### src/rtl/clk_div_pkg.sv
// Shared definitions for the multi-channel programmable clock divider.
package clk_div_pkg;

    localparam int DIV_MIN = 2;

    typedef enum logic {
        IDLE = 1'b0,
        RUN  = 1'b1
    } chan_state_e;

    // High-phase length of a divide-by-n period: ceil(n/2).
    function automatic int unsigned half_up(input int unsigned n);
        return (n + 32'd1) / 32'd2;
    endfunction

endpackage

### src/rtl/clk_div_chan.sv
// One divider channel: IDLE/RUN FSM, period counter, shadow divisor and
// boundary-aligned apply of divisor changes.
module clk_div_chan
    import clk_div_pkg::*;
#(
    parameter int CNT_W       = 8,
    parameter int DEFAULT_DIV = 12
) (
    input  logic             clk_12mhz,
    input  logic             rst,
    input  logic             en,
    input  logic             wr,
    input  logic [CNT_W-1:0] wr_div,
    output logic             clk_out,
    output logic             tick,
    output logic             pending,
    output logic             dbg_state
);

    localparam logic [CNT_W-1:0] DIV_RST  = CNT_W'(DEFAULT_DIV);
    localparam logic [CNT_W-1:0] HALF_RST = CNT_W'(half_up(DEFAULT_DIV));

    chan_state_e      state;
    chan_state_e      state_nxt;
    logic [CNT_W-1:0] c;
    logic [CNT_W-1:0] c_nxt;
    logic [CNT_W-1:0] n;
    logic [CNT_W-1:0] n_nxt;
    logic [CNT_W-1:0] h;
    logic [CNT_W-1:0] h_nxt;
    logic [CNT_W-1:0] s;
    logic [CNT_W-1:0] s_nxt;
    logic             pending_nxt;
    logic             clk_out_nxt;
    logic             tick_nxt;
    logic             wrap;
    logic             apply;
    logic             wr_take;

    assign wrap      = (state == RUN) && (c == n - CNT_W'(1));
    assign apply     = pending && ((state == IDLE) || wrap);
    // The top only forwards writes while nothing is pending; gated again here
    // so a stray write can never overwrite a divisor waiting to be applied.
    assign wr_take   = wr && !pending;
    assign dbg_state = (state == RUN);

    always_ff @(posedge clk_12mhz or posedge rst) begin
        if (rst) begin
            state   <= IDLE;
            c       <= '0;
            clk_out <= 1'b0;
            tick    <= 1'b0;
        end else begin
            state   <= state_nxt;
            c       <= c_nxt;
            clk_out <= clk_out_nxt;
            tick    <= tick_nxt;
        end
    end

    always_comb begin
        state_nxt   = state;
        c_nxt       = c;
        clk_out_nxt = 1'b0;
        tick_nxt    = 1'b0;
        case (state)
            IDLE: begin
                c_nxt = '0;
                if (en) begin
                    // This edge is c=0 of the first period.
                    state_nxt   = RUN;
                    c_nxt       = CNT_W'(1);
                    clk_out_nxt = 1'b1;
                    tick_nxt    = 1'b1;
                end
            end
            RUN: begin
                clk_out_nxt = (c < h);
                tick_nxt    = (c == '0);
                if (wrap) begin
                    c_nxt = '0;
                    if (!en) begin
                        state_nxt = IDLE;
                    end
                end else begin
                    c_nxt = c + CNT_W'(1);
                end
            end
            default: begin
                state_nxt = IDLE;
                c_nxt     = '0;
            end
        endcase
    end

    always_ff @(posedge clk_12mhz or posedge rst) begin
        if (rst) begin
            n       <= DIV_RST;
            h       <= HALF_RST;
            s       <= DIV_RST;
            pending <= 1'b0;
        end else begin
            n       <= n_nxt;
            h       <= h_nxt;
            s       <= s_nxt;
            pending <= pending_nxt;
        end
    end

    // Apply and write are mutually exclusive: apply needs pending=1, a write needs pending=0.
    always_comb begin
        n_nxt       = n;
        h_nxt       = h;
        s_nxt       = s;
        pending_nxt = pending;
        if (apply) begin
            n_nxt       = s;
            h_nxt       = CNT_W'(half_up(32'(s)));
            pending_nxt = 1'b0;
        end
        if (wr_take) begin
            s_nxt       = wr_div;
            pending_nxt = 1'b1;
        end
    end

endmodule

### src/rtl/clk_div_multi.sv
// Multi-channel programmable clock divider on the 12 MHz board clock with a
// valid/ready divisor config port shared by all channels.
module clk_div_multi
    import clk_div_pkg::*;
#(
    parameter int  NUM_CH      = 2,
    parameter int  CNT_W       = 8,
    parameter int  DEFAULT_DIV = 12,
    localparam int CH_W        = (NUM_CH > 1) ? $clog2(NUM_CH) : 1
) (
    input  logic              clk_12mhz,
    input  logic              rst,
    input  logic [NUM_CH-1:0] en,
    input  logic              cfg_valid,
    input  logic [CH_W-1:0]   cfg_ch,
    input  logic [CNT_W-1:0]  cfg_div,
    output logic              cfg_ready,
    output logic              cfg_err,
    output logic [NUM_CH-1:0] clk_out,
    output logic [NUM_CH-1:0] tick,
    output logic [NUM_CH-1:0] pending,
    output logic [NUM_CH-1:0] dbg_state
);

    // Config handshake: a write transfers on a clock edge where cfg_valid && cfg_ready.
    // cfg_ready is low only while the addressed in-range channel still holds an
    // unapplied divisor; the master must keep cfg_ch/cfg_div stable until then.
    // Transferred writes that are illegal (divisor too small or no such
    // channel) are dropped and flagged by a one-cycle cfg_err.
    logic ch_in_range;
    logic div_legal;
    logic accept;
    logic legal;

    assign ch_in_range = (32'(cfg_ch) < NUM_CH);
    assign div_legal   = (cfg_div >= CNT_W'(DIV_MIN));
    assign legal       = ch_in_range && div_legal;
    assign accept      = cfg_valid && cfg_ready;

    always_comb begin
        cfg_ready = 1'b1;
        if (ch_in_range) begin
            cfg_ready = !pending[cfg_ch];
        end
    end

    always_ff @(posedge clk_12mhz or posedge rst) begin
        if (rst) begin
            cfg_err <= 1'b0;
        end else begin
            cfg_err <= accept && !legal;
        end
    end

    for (genvar k = 0; k < NUM_CH; k++) begin : g_chan
        logic wr;
        assign wr = accept && legal && (cfg_ch == CH_W'(k));

        clk_div_chan #(
            .CNT_W       (CNT_W),
            .DEFAULT_DIV (DEFAULT_DIV)
        ) u_chan (
            .clk_12mhz (clk_12mhz),
            .rst       (rst),
            .en        (en[k]),
            .wr        (wr),
            .wr_div    (cfg_div),
            .clk_out   (clk_out[k]),
            .tick      (tick[k]),
            .pending   (pending[k]),
            .dbg_state (dbg_state[k])
        );
    end

endmodule

### config.mk
export PLATFORM = ihp-sg13g2
export DESIGN_NAME = clk_div_multi
export DESIGN_NICKNAME = d
export VERILOG_FILES = /design/src/rtl/clk_div_pkg.sv /design/src/rtl/clk_div_chan.sv /design/src/rtl/clk_div_multi.sv
export SDC_FILE = /design/constraint.sdc
export NUM_CORES = 1
export LEC_CHECK = 0
export ABC_AREA = 1
export BUFFER_PORTS_ARGS = -buffer_cell sg13g2_buf_1
export CAP_MARGIN = 40
export CELL_PAD_IN_SITES_DETAIL_PLACEMENT = 2
export CELL_PAD_IN_SITES_GLOBAL_PLACEMENT = 2
export CORE_UTILIZATION = 40
export CTS_CLUSTER_SIZE = 4
export DETAILED_ROUTE_END_ITERATION = 10
export MAX_ROUTING_LAYER = Metal4
export PLACE_DENSITY_LB_ADDON = 0.1
export SLEW_MARGIN = 10
export SYNTH_ARGS = -nofsm -noshare
export SYNTH_HDL_FRONTEND = slang
export SYNTH_SLANG_ARGS = --single-unit
export TNS_END_PERCENT = 30
### constraint.sdc
create_clock -name clk_12mhz -period 1.9 [get_ports clk_12mhz]
set_input_delay 0.19 -clock clk_12mhz [delete_from_list [all_inputs] [get_ports clk_12mhz]]
set_output_delay 0.19 -clock clk_12mhz [all_outputs]
set_load 0.01 [all_outputs]
==> results_dict.tcl, run 1 <==
set metrics [dict create \
    status "finished, violations left" \
    failed_checks "fanout limit" \
    design_area_sq_mm 0.00779 \
    wirelength_metal2_um 6870 \
    worst_ep_arrival_time_ns 1.89 \
    track_usage_pct 9.16 \
    place_hpwl_um 10200 \
    synth_nets 503 \
    htreeDepth 4 \
    total_drc_errors_in_the_routed_layout 0 \
    ys_seq_elements 73 \
    net_count_reported_at_finish 550 \
    number_of_global_route_vias_before_repair 3559 \
    worst-slew-pin-transition_ns 0.224 \
    final_hold_viol_count 0 \
    post_route_cells_drive_above_1_share_pct 12.6 \
    setup.worst_path.end_class "register" \
    layout_min_cycle_time_ns 1.68 \
    die_w_um 170 \
    post-route-period-util_pct 88.3 \
    r2r-start "g_chan[0].u_chan.n[1]" \
    grt_max_degree 17 \
    relSlewSlack_pct 91.1 \
    post_synthesis_average_cell_area_sq_um 14.8 \
    largest_driver_fanout_on_the_critical_path 8 \
    detailroute.via_count 3184 \
    globalplace.congestion 0.592 \
    routed_via_density 5.89 \
    die_area_sq_mm 0.0288 \
    cts-buffers-inserted 17 \
    cts_post_setup_buffers_inserted 0 \
    final.setup.worst_slack_ns 0.222 \
    startpoint_type "register" \
    remaining_antenna_violation_count_after_routing 0 \
    clock-skew-final_ns 0.00591 \
    post_synth_inst_count 489 \
    post_dp_cell_area_sq_mm 0.00736 \
    sequential_to_total_area_share_from_yosys_stat_pct 49.3 \
    finalHoldWorstSlack_ns 0.0201 \
    area.growth.synth_to_final_pct 7.46 \
    max_fanout_violation_count 1 \
    whs_path_depth 3 \
    tapCellCount 0 \
    core.rowCount 35 \
    yosys_warnings 1 \
    setup_total_negative_slack_ns 0 \
    hold_end "cfg_err" \
    gr_overflow_total 0 \
    start_util_pct 40.9 \
    tritoncts_clock_tree "done" \
    cts.sink_count 73 \
    metal4RoutedLength_um 41 \
    dr_wl_metal3_um 6170 \
    fin_util_pct 44.0 \
    number_of_placed_cells_counting_well_taps 517 \
    grt_antenna_before_repair 0 \
    p_per_area_mw_per_mm2 788 \
    power.ir.vdd_worst_uv 10900 \
    worst_setup_hold_path_clk_slew_ns 0.03 \
    mappedNetlistArea_sq_mm 0.00725 \
    ctsHoldBuffers 0 \
    detail_route.wl_per_cell_um 24.2 \
    worst_ep_required_time_ns 2.12 \
    setup_viol 0 \
    num_antenna_cells 0 \
    timing.final.max_slew_violations 0 \
    grt_pass1_wl_um 21800 \
    regToRegSetupSlack_ns 0.22 \
    die_height_um 170 \
    finalPower_mw 6.14 \
    rr_worst_depth 13 \
    pin_count 24 \
    cts_resized 0 \
    finalWirelength_um 13100 \
    rsz0062_at_grt "no" \
    number_of_port_buffers 23 \
    finalNonFillerCells 541 \
    drt-initial-drc-count 80 \
    timing_limited_maximum_frequency_mhz 596 \
    hold_start "cfg_valid" \
    worst_r2r_endpoint "g_chan[0].u_chan.n[3]" \
    power.leakage_nw 640 \
    clk-insertion-delay-late_ns 0.34 \
    hold_class "in -> reg" \
    cts_root_buffer "buf_4" \
    worstSetupPathType "reg -> reg" \
    fp.coreArea_sq_mm 0.0177 \
    yosys.cell_types.count 23 \
    place_ws_ns 0.253 \
    cts.path.max_buffers 2 \
    drt-pass1-iter-count 4 \
    drv_cap 0 \
]
[registers in the layout (all words and copies together) (netlist names), 2 cells and up]
name / count
g_chan.u_chan.c: 16
g_chan.u_chan.clk_out: 2
g_chan.u_chan.h: 16
g_chan.u_chan.s: 16
g_chan.u_chan.dbg_state: 2
g_chan.u_chan.n: 16
g_chan.u_chan.pending: 2
g_chan.u_chan.tick: 2
[area by class of cell]
type | instances | area, sq um
Fill cell | 1198 | 9930
Sequential cell | 73 | 3580
Multi-Input combinational cell | 341 | 3120
Timing Repair Buffer | 54 | 394
Clock buffer | 17 | 392
Inverter | 49 | 267
Clock inverter | 7 | 38.1
[layer usage]
layer / global-route usage, % / part of all wire (%) / up-vias
Metal3: 11.0 / 47 / 7
Metal4: 0 / 0.31 / 0
Metal1: - / - / 1725
Metal5: - / 0 / -
Metal2: 15.9 / 53 / 1452
[placed cells by master, fill, tap and decap left out, drive strengths merged]
cell	instances
buf	71
nor4	1
dfrbpq	73
inv	56
xor2	6
nand4	5
a22oi	6
nor2b	9
o21ai	36
nand2b	7
nand3	50
nand2	139
nor2	35
xnor2	19
a21oi	12
nor3	15
nand3b	1
[cells by family after synthesis]
family          Yosys count  synth area share [%]
compound gates           54                  6.90
xor+xnor                 25                  5.01
buf+inv                  75                  7.58
flops                    73                  49.3
simple gates            262                  31.2
[cells in the mapped netlist]
cell type / instances / area share, %
nand3_1: 50 / 6.3
nor2_2: 4 / 0.60
nand2_2: 44 / 6.6
nor4_1: 1 / 0.15
nor2b_1: 8 / 1.0
nor3_1: 14 / 1.8
nor2_1: 31 / 3.1
a21oi_1: 12 / 1.5
buf_8: 5 / 1.6
o21ai_1: 36 / 4.5
dfrbpq_1: 73 / 49
nand2b_1: 7 / 0.88
nand4_1: 5 / 0.75
a22oi_1: 6 / 0.90
nand2_1: 95 / 9.5
inv_1: 49 / 3.7
xor2_1: 6 / 1.2
nor2b_2: 1 / 0.18
nor3_2: 1 / 0.23
xnor2_1: 19 / 3.8
buf_2: 7 / 0.88
nand3b_1: 1 / 0.18
buf_1: 14 / 1.4
[report_power, final]
| part | total [mW] | switching, mW | internal, mW |
|---|---|---|---|
| Clock | 1.09 | 0.442 | 0.645 |
| Combinational | 1.60 | 0.904 | 0.699 |
| Sequential | 3.45 | 0.456 | 3.00 |
| Total | 6.14 | 1.80 | 4.34 |
[critical path: stages, from the launching register on]
cell,delay [ns]
dfrbpq_1,0.21
nor2_2,0.12
nand4_1,0.22
nor2_2,0.12
nand2_2,0.07
nand3_1,0.06
nand2_2,0.06
nor2_2,0.06
nand2_2,0.05
nand2_2,0.08
buf_1,0.13
buf_1,0.18
nand3_1,0.14
nand2_2,0.06
[worst max path at each step]
stage | start | endpoint
2_1_floorplan | rst | cfg_err
3_3_place_gp | g_chan[1].u_chan.n[2] | g_chan[1].u_chan.h[3]
3_5_place_dp | g_chan[0].u_chan.n[1] | g_chan[0].u_chan.n[3]
4_1_cts | g_chan[0].u_chan.n[1] | g_chan[0].u_chan.n[3]
5_1_grt | g_chan[0].u_chan.n[1] | g_chan[0].u_chan.n[3]
6_report | g_chan[0].u_chan.n[1] | g_chan[0].u_chan.n[3]
Power figures use the tool's default switching activity.
==> run 2: changes to the inputs <==
- BUFFER_PORTS_ARGS: -buffer_cell sg13g2_buf_1 -> -buffer_cell sg13g2_buf_2
- SYNTH_HIERARCHICAL: default -> 1
==> results_dict.tcl, run 2 <==
set metrics [dict create \
    synth_top_area_cell "dfrbpq_1" \
    detailroute.via_count 3114 \
    ys_seq_elements 73 \
    worst_setup_hold_path_clk_slew_ns 0.04 \
    die_area_sq_mm 0.0285 \
    layout.cells.most_common "nand2_1" \
    synth_most_common_cell "nand2_1" \
    finalWirelength_um 13800 \
    worst_ep_required_time_ns 2.11 \
    htreeDepth 4 \
    final_hold_viol_count 0 \
    regToRegSetupSlack_ns 0.29 \
    die_height_um 169 \
    global_route.usage.metal2_pct 17.3 \
    power.ir.vdd_worst_uv 7810 \
    cp_cell_sequence "nor2_2 > nand4_1 > nor2_1 > a21oi_1 > nor3_1 > nand2_2 > nand2_2 > buf_1 > buf_1 > o21ai_1" \
    critical_path.slowest_cell "dfrbpq_1" \
    hold_start "en[1]" \
    drv_cap 0 \
    tritoncts_clock_tree "done" \
    power.leakage_nw 634 \
    p_int_mw 4.18 \
    setup.worst_path.end_class "register" \
    gr_util_metal3_pct 11.3 \
    setup_total_negative_slack_ns 0 \
    post-route-period-util_pct 85.0 \
    share_of_power_burned_in_the_clock_network_pct 18.6 \
    ctsHoldBuffers 0 \
    netSwitchingPower_mw 1.66 \
    die_w_um 169 \
    start_util_pct 40.6 \
    track_usage_pct 9.72 \
    netlist_top_cells_count "81 x nand2_1, 73 x dfrbpq_1, 49 x nand2_2" \
    cts-buffers-inserted 17 \
    gr_overflow_total 0 \
    place_hpwl_um 10600 \
    largest_driver_fanout_on_the_critical_path 6 \
    p_per_area_mw_per_mm2 739 \
    worstSetupPathType "reg -> reg" \
    failed_checks "fanout limit" \
    routed_via_density 5.82 \
    yosys_warnings 5 \
    fin_util_pct 44.8 \
    mappedNetlistArea_sq_mm 0.00717 \
    grt_pass1_wl_um 22900 \
    worst_r2r_endpoint "g_chan[0].u_chan/c[0]" \
    setup_viol 0 \
    hold_end "g_chan[1].u_chan/dbg_state" \
    switching_share_pct 28.4 \
    startpoint_type "register" \
    post_synth_inst_count 471 \
    number_of_global_route_vias_before_repair 3528 \
    post_route_cells_drive_above_1_share_pct 18.3 \
    tapCellCount 0 \
    timing_limited_maximum_frequency_mhz 619 \
    mostFrequentLayoutCells "81 x nand2_1, 73 x dfrbpq_1, 55 x inv_1" \
    number_of_port_buffers 23 \
    relSlewSlack_pct 89.8 \
    cts.path.max_buffers 2 \
    post_dp_cell_area_sq_mm 0.00746 \
    share_comb_of_total_power_pct 25.6 \
    grt_max_degree 17 \
    cts_resized 0 \
    rr_worst_depth 10 \
    net_count_reported_at_finish 544 \
    synthDominantCellAreaShare_pct 49.8 \
    status "finished, violations left" \
    clk-insertion-delay-late_ns 0.33 \
    timing.final.max_slew_violations 0 \
    cts.sink_count 73 \
    grt_most_used_layer "Metal2" \
    post_synthesis_average_cell_area_sq_um 15.2 \
    layout_min_cycle_time_ns 1.61 \
    design_area_sq_mm 0.00791 \
    core.rowCount 35 \
    fp.coreArea_sq_mm 0.0177 \
    pwr-share-seq_pct 55.8 \
    num_antenna_cells 0 \
    area.growth.synth_to_final_pct 10.2 \
    total_drc_errors_in_the_routed_layout 0 \
    yosys.cell_types.count 23 \
    critPathMaxStageDelay_ns 0.21 \
    whs_path_depth 3 \
    synth_ff_type "dfrbpq_1" \
    drt-pass1-iter-count 4 \
    pin_count 24 \
    grt_use_metal4_pct 0.0801 \
    sequential_to_total_area_share_from_yosys_stat_pct 49.8 \
    cts_root_buffer "buf_4" \
    cts_post_setup_buffers_inserted 0 \
    rsz0062_at_grt "no" \
    r2r-start "g_chan[0].u_chan/n[1]" \
    worst-slew-pin-transition_ns 0.257 \
    hold_class "in -> reg" \
    globalplace.congestion 0.657 \
    worst_ep_arrival_time_ns 1.82 \
    final.setup.worst_slack_ns 0.285 \
    detail_route.wl_per_cell_um 25.7 \
    place_ws_ns 0.283 \
    clock-skew-final_ns 0.00637 \
    grt_antenna_before_repair 0 \
    biggest_area_contributors_in_the_synthesized_netlist "dfrbpq_1 50%, nand2_1 8.2%, nand2_2 7.4%" \
    synth_nets 485 \
    remaining_antenna_violation_count_after_routing 0 \
    drt-initial-drc-count 110 \
    max_fanout_violation_count 1 \
]
run 2: cell count changes after synthesis, sizes merged, moves of 7 or more:
cell and delta:
nor2 +11, o21ai -14, nand2 -9, buf -14, mux2 +8, nand3 -7
run 2: worst max-delay path, delay by kind of cell, from the launching register on:
family                 cells  cell delay, ns
AO/OA/AOI/OAI              2            0.17
flip-flops                 1            0.21
AND/OR/NAND/NOR            6            0.78
buffers and inverters      2            0.33
run 2: cells by family after synthesis:
| kind of cell | Yosys count | share of synthesized area, % |
|---|---|---|
| buffers and inverters | 61 | 5.51 |
| AO/OA/AOI/OAI | 42 | 5.46 |
| multiplexers | 8 | 2.02 |
| AND/OR/NAND/NOR | 255 | 30.7 |
| flip-flops | 73 | 49.8 |
| XOR/XNOR | 32 | 6.47 |
run 2: metrics by stage:
step | cells | power [mW] | hold WS [ns]
5_1_grt | 535 | 6.23 | 0.0210
4_1_cts | 534 | 5.90 | 0.00905
3_5_place_dp | 510 | 4.79 | 0.294
3_3_place_gp | 510 | 4.71 | 0.287
2_1_floorplan | 471 | 4.33 | 0.267
6_report | 535 | 5.84 | 0.0347
run 2: final cells by class:
type	instances	area, sq um
Inverter	49	269
Timing Repair Buffer	52	432
Sequential cell	73	3580
Multi-Input combinational cell	337	3200
Clock buffer	17	392
Clock inverter	7	38.1
Fill cell	1177	9750
run 2: power by group through the flow:
stage	Sequential, mW	Clock (mW)	Combinational [mW]
after global routing	3.34	1.18	1.71
after CTS	3.28	1.11	1.52
after detailed placement	3.29	0	1.50
after floorplan	3.15	0	1.18
final	3.26	1.09	1.50
after global placement	3.27	0	1.43
run 2: worst max path at each step:
stage / start / endpoint / slack [ns] / cells past startpoint
2_1_floorplan: g_chan[0].u_chan/n[1] / g_chan[0].u_chan/n[2] / 0.59 / 13
3_3_place_gp: g_chan[0].u_chan/n[1] / g_chan[0].u_chan/c[0] / 0.37 / 10
3_5_place_dp: g_chan[0].u_chan/n[1] / g_chan[0].u_chan/c[0] / 0.28 / 10
4_1_cts: g_chan[0].u_chan/n[1] / g_chan[0].u_chan/c[0] / 0.27 / 10
5_1_grt: g_chan[1].u_chan/n[1] / g_chan[1].u_chan/n[6] / 0.10 / 12
6_report: g_chan[0].u_chan/n[1] / g_chan[0].u_chan/c[0] / 0.29 / 10
run 2: layer usage:
layer | vias up | wire (um)
Metal1 | 1684 | -
Metal3 | 16 | 6300
Metal4 | 0 | 81
Metal2 | 1414 | 7380
Metal5 | - | 0
==> run 3: changes to the inputs <==
- clock period: 1.9 -> 1.5 ns (I/O delays scaled with it)
==> results_dict.tcl, run 3 (same netlist as run 2, synthesis figures left out) <==
set metrics [dict create \
    clock-skew-final_ns 0.00727 \
    number_of_port_buffers 23 \
    number_of_global_route_vias_before_repair 3703 \
    start_util_pct 40.6 \
    relSlewSlack_pct 90.7 \
    remaining_antenna_violation_count_after_routing 0 \
    rr_worst_depth 13 \
    fin_util_pct 47.7 \
    routed_via_density 5.79 \
    layout_min_cycle_time_ns 1.52 \
    power.leakage_nw 612 \
    cts_root_buffer "buf_4" \
    largest_driver_fanout_on_the_critical_path 6 \
    grt_pass1_wl_um 23800 \
    die_w_um 169 \
    pin_count 24 \
    place_hpwl_um 10800 \
    num_antenna_cells 0 \
    drv_cap 0 \
    failed_checks "fanout limit, setup timing" \
    track_usage_pct 10.1 \
    startpoint_type "register" \
    grt_max_degree 17 \
    fp.coreArea_sq_mm 0.0177 \
    worst-slew-pin-transition_ns 0.234 \
    detail_route.wl_per_cell_um 26.1 \
    hold_class "in -> async" \
    timing_limited_maximum_frequency_mhz 660 \
    worst_setup_hold_path_clk_slew_ns 0.03 \
    status "finished, violations left" \
    final_hold_viol_count 0 \
    die_area_sq_mm 0.0285 \
    mostFrequentLayoutCells "71 x nand2_1, 70 x dfrbpq_1, 59 x nand2_2" \
    metal4RoutedLength_um 106 \
    layout.cells.most_common "nand2_1" \
    power.ir.vdd_worst_uv 8250 \
    wirelength_metal2_um 8080 \
    htreeDepth 4 \
    setup_viol 11 \
    detailroute.via_count 3270 \
    r2r-start "g_chan[0].u_chan/n[1]" \
    globalplace.congestion 0.650 \
    drt-initial-drc-count 133 \
    worst_r2r_endpoint "g_chan[0].u_chan/h[0]" \
    finalWirelength_um 14700 \
    grt_antenna_before_repair 0 \
    clk-insertion-delay-late_ns 0.34 \
    tritoncts_clock_tree "done" \
    die_height_um 169 \
    num-fill-cells 1155 \
    gr_overflow_total 0 \
    post_dp_cell_area_sq_mm 0.00757 \
    post_route_cells_drive_above_1_share_pct 23.5 \
    dr_wl_metal3_um 6540 \
    worst_ep_arrival_time_ns 1.73 \
    net_count_reported_at_finish 574 \
    area.growth.synth_to_final_pct 17.3 \
    setup.worst_path.end_class "register" \
    post-route-period-util_pct 101 \
    design_area_sq_mm 0.00842 \
    ff_latch_area_sq_mm 0.00358 \
    cts.path.max_buffers 2 \
    timing.final.max_slew_violations 0 \
    rsz0062_at_grt "yes" \
    max_fanout_violation_count 1 \
    final.setup.worst_slack_ns -0.0160 \
    drt-pass1-iter-count 4 \
    core.rowCount 35 \
    worst_ep_required_time_ns 1.71 \
    p_per_area_mw_per_mm2 907 \
    cts.sink_count 73 \
    multiInputGateArea_sq_mm 0.00330 \
    tapCellCount 0 \
    total_drc_errors_in_the_routed_layout 0 \
    worstSetupPathType "reg -> reg" \
    cts-buffers-inserted 17 \
    regToRegSetupSlack_ns -0.02 \
]
run 3: layout make-up:
type                            count  share of cell area, %
Clock buffer                       17                   4.66
Clock inverter                      7                  0.453
Inverter                           49                   3.19
Multi-Input combinational cell    337                   39.2
Sequential cell                    73                   42.5
Timing Repair Buffer               82                   10.0
run 3: worst max-delay path by stage:
stage                          startpoint                    end  slack, ns  depth (start not counted)
floorplan           g_chan[0].u_chan/n[1]  g_chan[0].u_chan/n[2]       0.19                         13
global placement    g_chan[0].u_chan/n[1]  g_chan[0].u_chan/n[7]       0.07                         12
detailed placement  g_chan[0].u_chan/n[1]  g_chan[0].u_chan/n[5]      -0.05                         11
CTS                 g_chan[0].u_chan/n[1]  g_chan[0].u_chan/n[5]      0.002                         13
global route        g_chan[0].u_chan/n[1]  g_chan[0].u_chan/n[2]      -0.14                         13
finish              g_chan[0].u_chan/n[1]  g_chan[0].u_chan/h[0]      -0.02                         13
run 3: timing repair:
action | 4_1_cts | 5_1_grt
hold buffers | 4 | 3
setup endpoints to repair | 38 | 49
setup buffers | 6 | 8
resized for setup | 5 | 29
pin swaps | 4 | 5
hold endpoints to repair | 6 | 3
run 3: where the power goes:
| part | internal (mW) | switching, mW |
|---|---|---|
| registers | 3.62 | 0.502 |
| logic | 0.994 | 1.15 |
| clock network | 0.817 | 0.550 |
| total | 5.44 | 2.20 |
run 3: stage by stage:
stage | worst slack, ns | hold WS (ns) | setup TNS, ns | power [mW] | std cells
final | -0.0160 | 0.0235 | -0.115 | 7.64 | 565
after global routing | -0.137 | 0.00128 | -3.27 | 8.11 | 565
after CTS | 0.00186 | 0.00839 | 0 | 7.55 | 554
after detailed placement | -0.0547 | 0.278 | -0.831 | 6.12 | 520
after global placement | 0.0704 | 0.277 | 0 | 5.99 | 520
after floorplan | 0.190 | 0.232 | 0 | 5.49 | 471
run 3: per-layer routing:
layer   vias up  GRT usage [%]  part of all wire [%]
Metal2     1509           18.3                    55
Metal4        0              0                  0.72
Metal5        -              -                     0
Metal1     1744              -                     -
Metal3       17           11.6                    44
run 3: worst max-delay path, cell delays in order (launching register included):
cell      delay, ns
dfrbpq_2       0.19
nor2_2         0.12
nand3_1        0.15
nor2b_2        0.11
nand2_2        0.09
nand2_2        0.05
xnor2_1        0.09
nor2b_2        0.12
nand2_2        0.06
nand2_2        0.08
nand2_2        0.14
buf_8          0.13
nand2_2        0.04
nand2_2        0.04
